[src/rtl/arbiter2_rr_if.sv]
// Request/grant bundle between requesters and the two-way round-robin arbiter.
// The master side drives requests and done; the slave side is the arbiter itself.
interface arbiter2_rr_if;
   logic req0;
   logic req1;
   logic done;
   logic gnt0;
   logic gnt1;
   logic busy;
   logic last;
   logic timeout;

   modport master (
      output req0, req1, done,
      input  gnt0, gnt1, busy, last, timeout
   );

   modport slave (
      input  req0, req1, done,
      output gnt0, gnt1, busy, last, timeout
   );
endinterface

[src/rtl/arbiter2_rr.sv]
// Two-requester round-robin arbiter with a hold-time limit that forces release.
// Grant lines are a decoded registered index gated by the busy state.
module decoder1to2 (
   input  logic       sel,
   output logic [1:0] y
);
   always_comb begin
      y = 2'b00;
      y[sel] = 1'b1;
   end
endmodule

module arbiter2_rr #(
   parameter int unsigned HOLD_MAX = 4,
   parameter int unsigned CNT_W    = 3
) (
   input  logic          clk,
   input  logic          rst,
   arbiter2_rr_if.slave  bus
);
   localparam logic [CNT_W-1:0] CntMax = CNT_W'(HOLD_MAX - 1);

   typedef enum logic [0:0] {StIdle, StGrant} state_e;

   state_e           state_q;
   logic             idx_q;
   logic [CNT_W-1:0] cnt_q;
   logic             last_q;
   logic             timeout_q;

   logic             winner;
   logic             holder_req;
   logic             busy;
   logic [1:0]       dec;

   // A tie goes to whoever did not win last; a lone request wins outright.
   always_comb begin
      winner     = (bus.req0 && bus.req1) ? ~last_q : bus.req1;
      holder_req = idx_q ? bus.req1 : bus.req0;
   end

   always_ff @(posedge clk) begin
      if (rst) begin
         state_q   <= StIdle;
         idx_q     <= 1'b0;
         cnt_q     <= '0;
         last_q    <= 1'b1;
         timeout_q <= 1'b0;
      end else begin
         timeout_q <= 1'b0;
         unique case (state_q)
            StIdle: begin
               if (bus.req0 || bus.req1) begin
                  idx_q   <= winner;
                  last_q  <= winner;
                  cnt_q   <= '0;
                  state_q <= StGrant;
               end
            end
            StGrant: begin
               // done beats the hold limit, so a coincident done never flags timeout.
               if (bus.done || !holder_req) begin
                  state_q <= StIdle;
               end else if (cnt_q == CntMax) begin
                  state_q   <= StIdle;
                  timeout_q <= 1'b1;
               end else begin
                  cnt_q <= cnt_q + 1'b1;
               end
            end
            default: state_q <= StIdle;
         endcase
      end
   end

   assign busy = (state_q == StGrant);

   decoder1to2 u_dec (
      .sel (idx_q),
      .y   (dec)
   );

   assign bus.gnt0    = dec[0] & busy;
   assign bus.gnt1    = dec[1] & busy;
   assign bus.busy    = busy;
   assign bus.last    = last_q;
   assign bus.timeout = timeout_q;
endmodule

[src/flat_wrapper.sv]
// flat-port wrapper written by rule: the top's interface ports become plain ports
module arbiter2_rr_flat 
#(
   parameter int unsigned HOLD_MAX = 4,
   parameter int unsigned CNT_W    = 3
)
  (clk, rst, bus_req0, bus_req1, bus_done, bus_gnt0, bus_gnt1, bus_busy, bus_last, bus_timeout);
  arbiter2_rr_if bus_i ();
  input  logic clk;
  input  logic rst;
  input wire logic [$bits(bus_i.req0)-1:0] bus_req0;
  input wire logic [$bits(bus_i.req1)-1:0] bus_req1;
  input wire logic [$bits(bus_i.done)-1:0] bus_done;
  output wire logic [$bits(bus_i.gnt0)-1:0] bus_gnt0;
  output wire logic [$bits(bus_i.gnt1)-1:0] bus_gnt1;
  output wire logic [$bits(bus_i.busy)-1:0] bus_busy;
  output wire logic [$bits(bus_i.last)-1:0] bus_last;
  output wire logic [$bits(bus_i.timeout)-1:0] bus_timeout;
  assign bus_i.req0 = bus_req0;
  assign bus_i.req1 = bus_req1;
  assign bus_i.done = bus_done;
  assign bus_gnt0 = bus_i.gnt0;
  assign bus_gnt1 = bus_i.gnt1;
  assign bus_busy = bus_i.busy;
  assign bus_last = bus_i.last;
  assign bus_timeout = bus_i.timeout;
  arbiter2_rr #(.HOLD_MAX(HOLD_MAX), .CNT_W(CNT_W)) u_core (.clk(clk), .rst(rst), .bus(bus_i));
endmodule
[config.mk]
export PLATFORM = asap7
export DESIGN_NAME = arbiter2_rr_flat
export DESIGN_NICKNAME = d
export VERILOG_FILES = /design/src/rtl/arbiter2_rr_if.sv /design/src/rtl/arbiter2_rr.sv /design/src/flat_wrapper.sv
export SDC_FILE = /design/constraint.sdc
export NUM_CORES = 1
export LEC_CHECK = 0
export ABC_AREA = 1
export BUFFER_PORTS_ARGS = -buffer_cell BUFx4_ASAP7_75t_R
export CAP_MARGIN = 40
export CORE_AREA = 0.5 0.5 4.6 4.8
export CORNER = BC
export CTS_CLUSTER_SIZE = 12
export DETAILED_ROUTE_END_ITERATION = 7
export DIE_AREA = 0 0 5.1 5.3
export PLACE_DENSITY = 0.59
export SLEW_MARGIN = 15
export SYNTH_ARGS = -nofsm -noshare
export SYNTH_HDL_FRONTEND = slang
export SYNTH_SLANG_ARGS = --single-unit
[constraint.sdc]
# times in ps, capacitances in fF
create_clock -name clk -period 130 [get_ports clk]
set_input_delay 26 -clock clk [delete_from_list [all_inputs] [get_ports clk]]
set_output_delay 26 -clock clk [all_outputs]
set_load 0.5 [all_outputs]
==> results_dict.tcl, run 1 <==
set metrics [dict create \
    yosys.area.top_type "DFFHQNx1" \
    crit_family "flip-flops" \
    grt_start_max_net_pins 6 \
    use_m4_pct 3.01 \
    ctsHoldBuffers 0 \
    track_usage_pct 6.19 \
    routabilityCongestion 0.480 \
    dr.pass1.iters 2 \
    route.detailed.drc 0 \
    finClkSkew_ps 1.62 \
    yosysUniqueCellTypes 17 \
    power.density_nw_per_um2 23700 \
    netlist_area_um2 6.34 \
    cp_slowest_cell "DFFHQNx2" \
    syn_nets 60 \
    port_buffers 9 \
    rsz0062_at_grt "true" \
    arrival_ps 117 \
    clock_latency_ps 28 \
    wire_per_inst_um 0.964 \
    yosysTopAreaCellShare_pct 32.2 \
    r2r_cells 7 \
    pwr-share-comb_pct 29.4 \
    core_region_area_um2 16.4 \
    status "complete, but fails checks" \
    violations "setup timing" \
    synthFlopType "DFFHQNx1" \
    ant_nets 0 \
    start_kind "flop" \
    fin_crit_ps 143 \
    h-tree-depth 1 \
    drive_above_1_share_pct 49.4 \
    grtUsagem2_pct 12.3 \
    ys_top_cells_by_count "INVx1, NOR2x1, NAND2x1, DFFHQNx1, AOI21x1" \
    dieArea_um2 27.0 \
    ir_drop_uv 4580 \
    seqPwrFrac_pct 39.3 \
    clkTransAtPathRegs_ps 12 \
    numCtsBuffers 3 \
    hold_depth 2 \
    synth_top_cells_by_area "DFFHQNx1, NOR2x1, AOI21x1" \
    grt_pass1_vias 493 \
    fp-row-count 15 \
    tightest_slew_ps 31.8 \
    worstSetupEndpointType "primary output" \
    p_sw_uw 68.8 \
    finalSetupViolCount 5 \
    num_io_pins 10 \
    use_m3_pct 11.3 \
    critical_path.reg2reg.startpoint "u_core.idx_q$_SDFFE_PP0P_" \
    syn_to_final_growth_pct 56.1 \
    clockBufferDepth 2 \
    hold_path.class "input pin to flop" \
    drv_cap 0 \
    finalPower_uw 234 \
    path_cells "INVx4, BUFx6f, NOR2x2, BUFx6f" \
    worstHoldStart "rst" \
    crit_type "flop to primary output" \
    dpl_cell_area_um2 8.76 \
    swShare_pct 29.4 \
    hold_viol_final 0 \
    max_stage_delay_ps 50 \
    worst_slack_ps -12.9 \
    die_x_um 5.10 \
    worstReg2RegEnd "u_core.cnt_q[2]$_SDFFE_PP0P_" \
    dp_hpwl_um 85.6 \
    p_clk_share_pct 31.3 \
    num_vias 494 \
    final_nets 87 \
    viasPerCell 4.45 \
    grt_pass1_wl_um 185 \
    ys_async_sr_fraction_pct 0 \
    path_depth 4 \
    grt_overflow 0 \
    syn_avg_cell_area_um2 0.115 \
    cts_sinks 7 \
    r2r_slack_ps -10 \
    internal_power_uw 165 \
    fin_crit_sh_pct 110 \
    fmax_ghz 7.00 \
    path_buf_inv 3 \
    ys_seq_area_share_pct 32.2 \
    maxSlewHeadroom_pct 90.1 \
    cp_max_fo 3 \
    yosysWarnings 1 \
    drtIter0Drc 3 \
    final_util_pct 60.4 \
    ys_ff_latch 7 \
    final_max_slew_viol_count 0 \
    leakage_uw 0.00654 \
    finalInstanceArea_um2 9.90 \
    routed_wl_um 107 \
    critPathMostFrequentCell "BUFx6f" \
    min_to "u_core.cnt_q[1]$_SDFFE_PP0P_" \
    fp.dieH_um 5.30 \
    grt.busiest_layer "M2" \
    cts_root_buf "BUFx2" \
    start_util_pct 38.7 \
    diodes 0 \
    syn_inst 55 \
    cts_tree "done" \
    crit_required_ps 104 \
]
==> worst max-delay path by stage <==
stage | startpoint | end | slack (ps)
5_1_grt | u_core.idx_q$_SDFFE_PP0P_ | bus_gnt0 | -17
4_1_cts | u_core.idx_q$_SDFFE_PP0P_ | bus_gnt0 | -13
6_report | u_core.idx_q$_SDFFE_PP0P_ | bus_gnt0 | -13
3_5_place_dp | u_core.idx_q$_SDFFE_PP0P_ | u_core.cnt_q[0]$_SDFFE_PP0P_ | -3
2_1_floorplan | u_core.idx_q$_SDFFE_PP0P_ | u_core.cnt_q[0]$_SDFFE_PP0P_ | -5
3_3_place_gp | u_core.idx_q$_SDFFE_PP0P_ | u_core.cnt_q[0]$_SDFFE_PP0P_ | -3
==> power by group through the flow <==
stage	combinational, uW	clock (uW)	sequential (uW)
2_1_floorplan	34.1	0	93.9
3_3_place_gp	54.0	0	94.5
3_5_place_dp	54.0	0	94.5
4_1_cts	67.1	73.0	92.1
5_1_grt	71.7	76.7	92.4
6_report	68.9	73.3	92.1
==> repair_timing <==
action	4_1_cts	5_1_grt
pin swaps	5	3
setup buffers	5	1
setup endpoints to repair	3	7
gates resized for setup	8	1
==> cell usage in the layout, fill, tap and decap left out, types with 4 or more instances in the layout <==
cell	netlist	final
BUFx6f	1	5
DFFHQNx1	7	5
INVx1	9	9
NOR2x1	9	8
BUFx2	0	4
AOI21x1	6	6
BUFx4	0	6
NAND2x1	8	8
BUFx3	0	10
==> per-layer routing <==
metal | up-vias | wire, um | part of all wire, %
M3 | 20 | 52 | 49
M7 | - | 0 | 0
M1 | 221 | - | -
M6 | 0 | 0 | 0
M4 | 7 | 8 | 7.5
M2 | 246 | 41 | 38
M5 | 0 | 4 | 3.7
==> worst register-to-register path: cells and delay by family (launching register included) <==
kind                   cells  stage delay, ps
buffers and inverters      2              25
DFF                        1              50
AOI/OAI and AO/OA          2              23
and+or+nand+nor            3              35
==> state kept, by name, indices dropped and copies added, names as in the netlist <==
| signal | flops |
|---|---|
| u_core.cnt_q | 3 |
| u_core.bus.busy | 1 |
| u_core.bus.last | 1 |
| u_core.bus.timeout | 1 |
| u_core.idx_q | 1 |
==> cells by family (layout without fill, tap and decap cells) <==
family | after synthesis | after routing | synth area share [%]
compound gates | 14 | 14 | 24.6
buf+inv | 12 | 38 | 10.8
flops | 7 | 7 | 32.2
simple gates | 22 | 22 | 32.4
==> area by class of cell <==
cell class | instances | area (um2)
clock buffers | 4 | 0.292
fillers | 96 | 6.50
inverters | 11 | 0.539
multi-input cells | 36 | 3.67
flip-flops and latches | 7 | 2.07
well taps | 30 | 0.875
repair buffers | 23 | 2.45
==> stage by stage <==
stage | hold WS [ps] | cells | TNS (ps) | setup slack (ps)
after floorplan | 20.7 | 55 | -9.15 | -4.99
after global routing | 10.5 | 111 | -78.1 | -16.9
after global placement | 36.6 | 101 | -4.32 | -2.72
after detailed placement | 37.1 | 101 | -4.79 | -2.77
final | 10.6 | 111 | -49.9 | -12.9
after CTS | 11.0 | 110 | -51.9 | -13.0
Note: power is estimated with default switching activity, not from simulation.
==> run 2: changes to the inputs <==
--- a/config.mk
+++ b/config.mk
@@ -8,12 +8,12 @@
 export ABC_AREA = 1
 export BUFFER_PORTS_ARGS = -buffer_cell BUFx4_ASAP7_75t_R
 export CAP_MARGIN = 40
-export CORE_AREA = 0.5 0.5 4.6 4.8
+export CORE_MARGIN = 0.5
+export CORE_UTILIZATION = 30
 export CORNER = BC
 export CTS_CLUSTER_SIZE = 12
 export DETAILED_ROUTE_END_ITERATION = 7
-export DIE_AREA = 0 0 5.1 5.3
-export PLACE_DENSITY = 0.59
+export PLACE_DENSITY = 0.48
 export SLEW_MARGIN = 15
 export SYNTH_ARGS = -nofsm -noshare
 export SYNTH_HDL_FRONTEND = slang
==> results_dict.tcl, run 2 (same netlist as run 1, synthesis figures left out) <==
set metrics [dict create \
    status "complete, but fails checks" \
    violations "setup timing" \
    ant_nets 0 \
    final_nets 88 \
    clkTransAtPathRegs_ps 12 \
    swShare_pct 29.5 \
    dp_slack_ps -4.13 \
    leakage_uw 0.00656 \
    grt_start_max_net_pins 6 \
    dpl_cell_area_um2 8.94 \
    final_common_cell "BUFx3" \
    final_util_pct 51.1 \
    ir_drop_uv 4660 \
    grt_pass1_vias 499 \
    crit_family "flip-flops" \
    pwr-share-comb_pct 29.6 \
    final_max_slew_viol_count 0 \
    layout_common_cells "BUFx3, INVx1, NAND2x1" \
    finClkSkew_ps 1.18 \
    fin_crit_sh_pct 108 \
    start_kind "flop" \
    whs_ps 11.1 \
    drtIter0Drc 0 \
    finalSetupViolCount 7 \
    power.density_nw_per_um2 23400 \
    num_io_pins 10 \
    die_x_um 5.60 \
    diodes 0 \
    syn_to_final_growth_pct 57.9 \
    p_clk_share_pct 31.1 \
    num_vias 529 \
    fp.dieH_um 5.60 \
    drive_above_1_share_pct 51.2 \
    multi_input_area_um2 3.73 \
    grt_overflow 0 \
    path_buf_inv 3 \
    cp_max_fo 3 \
    critPathMostFrequentCell "BUFx6f" \
    cp_slowest_cell "DFFHQNx2" \
    finalInstanceArea_um2 10.0 \
    cts_root_buf "BUFx2" \
    fin_crit_ps 141 \
    max_stage_delay_ps 49 \
    dr.pass1.iters 1 \
    seqPwrFrac_pct 39.2 \
    hold_viol_final 0 \
    internal_power_uw 165 \
    routed_wl_um 108 \
    cts_tree "done" \
    fp-row-count 16 \
    grt_pass1_wl_um 190 \
    clockBufferDepth 2 \
    hold_path.class "input pin to flop" \
    clock_latency_ps 28 \
    rsz0062_at_grt "true" \
    drv_cap 0 \
    path_cells "INVx4, BUFx6f, NOR2x2, BUFx6f" \
    port_buffers 9 \
    arrival_ps 115 \
    crit_type "flop to primary output" \
    layout.area.seq_um2 2.07 \
    dieArea_um2 31.3 \
    p_sw_uw 69.1 \
    fmax_ghz 7.10 \
    routabilityCongestion 0.489 \
    numCtsBuffers 3 \
    regMostFlops "u_core.cnt_q" \
    maxSlewHeadroom_pct 90.2 \
    cts_sinks 7 \
    fillers 103 \
    crit_required_ps 104 \
    worst_slack_ps -10.8 \
    viasPerCell 4.64 \
    largest_reg_flops 3 \
    track_usage_pct 5.40 \
    wire_per_inst_um 0.947 \
    ctsHoldBuffers 0 \
    worstSetupEndpointType "primary output" \
    tightest_slew_ps 31.3 \
    core_region_area_um2 19.6 \
    h-tree-depth 1 \
    dp_hpwl_um 84.8 \
    start_util_pct 32.4 \
    finalPower_uw 234 \
    route.detailed.drc 0 \
]
==> run 2: per-stage QoR <==
step	std cells	TNS, ps
4_1_cts	113	-50.0
2_1_floorplan	55	-9.15
3_3_place_gp	105	-8.83
5_1_grt	114	-89.3
3_5_place_dp	105	-9.60
6_report	114	-53.9
==> run 2: worst register-to-register path: stages, from the launching register on <==
cell	delay [ps]
DFFHQNx2	49
BUFx3	19
BUFx3	14
AOI21x1	9
NAND2x1	8
OAI21x1	14
NAND2x1	9
AOI21x1	8
==> run 2: final timing paths <==
path | startpoint | end | slack, ps | depth (start not counted)
setup / recovery | u_core.idx_q$_SDFFE_PP0P_ | bus_gnt0 | -11 | 4
setup reg to reg | u_core.idx_q$_SDFFE_PP0P_ | u_core.cnt_q[1]$_SDFFE_PP0P_ | -8 | 7
hold / removal | rst | u_core.cnt_q[1]$_SDFFE_PP0P_ | 11 | 2
hold reg to reg | u_core.bus.last$_SDFFE_PP1P_ | u_core.bus.last$_SDFFE_PP1P_ | 37 | 1
==> run 2: per-layer routing <==
metal  wire length [um]  GRT usage (%)
M2                   44           12.0
M3                   47           9.03
M4                   11           2.62
M5                    3           3.31
M6                    0              0
M7                    0              0
==> run 2: final cells by class <==
cell class	instances	share of cell area (%)
well taps	32	9.32
repair buffers	24	24.5
flip-flops and latches	7	20.7
multi-input cells	36	37.3
clock buffers	4	2.91
inverters	11	5.39
==> run 2: power groups by stage <==
stage	logic (uW)	registers [uW]	clock network, uW
CTS	63.4	92.0	74.8
finish	69.4	91.9	73.0
global placement	56.0	94.7	0
global route	72.1	92.3	78.9
floorplan	34.1	93.9	0
detailed placement	55.7	94.7	0
==> run 2: repair_timing <==
| action | CTS | global route |
|---|---|---|
| setup buffers | 4 | 1 |
| pin swaps | 5 | 4 |
| gates resized for setup | 5 | 5 |
| hold endpoints to repair | 0 | 0 |
| endpoints found under the setup margin | 3 | 6 |
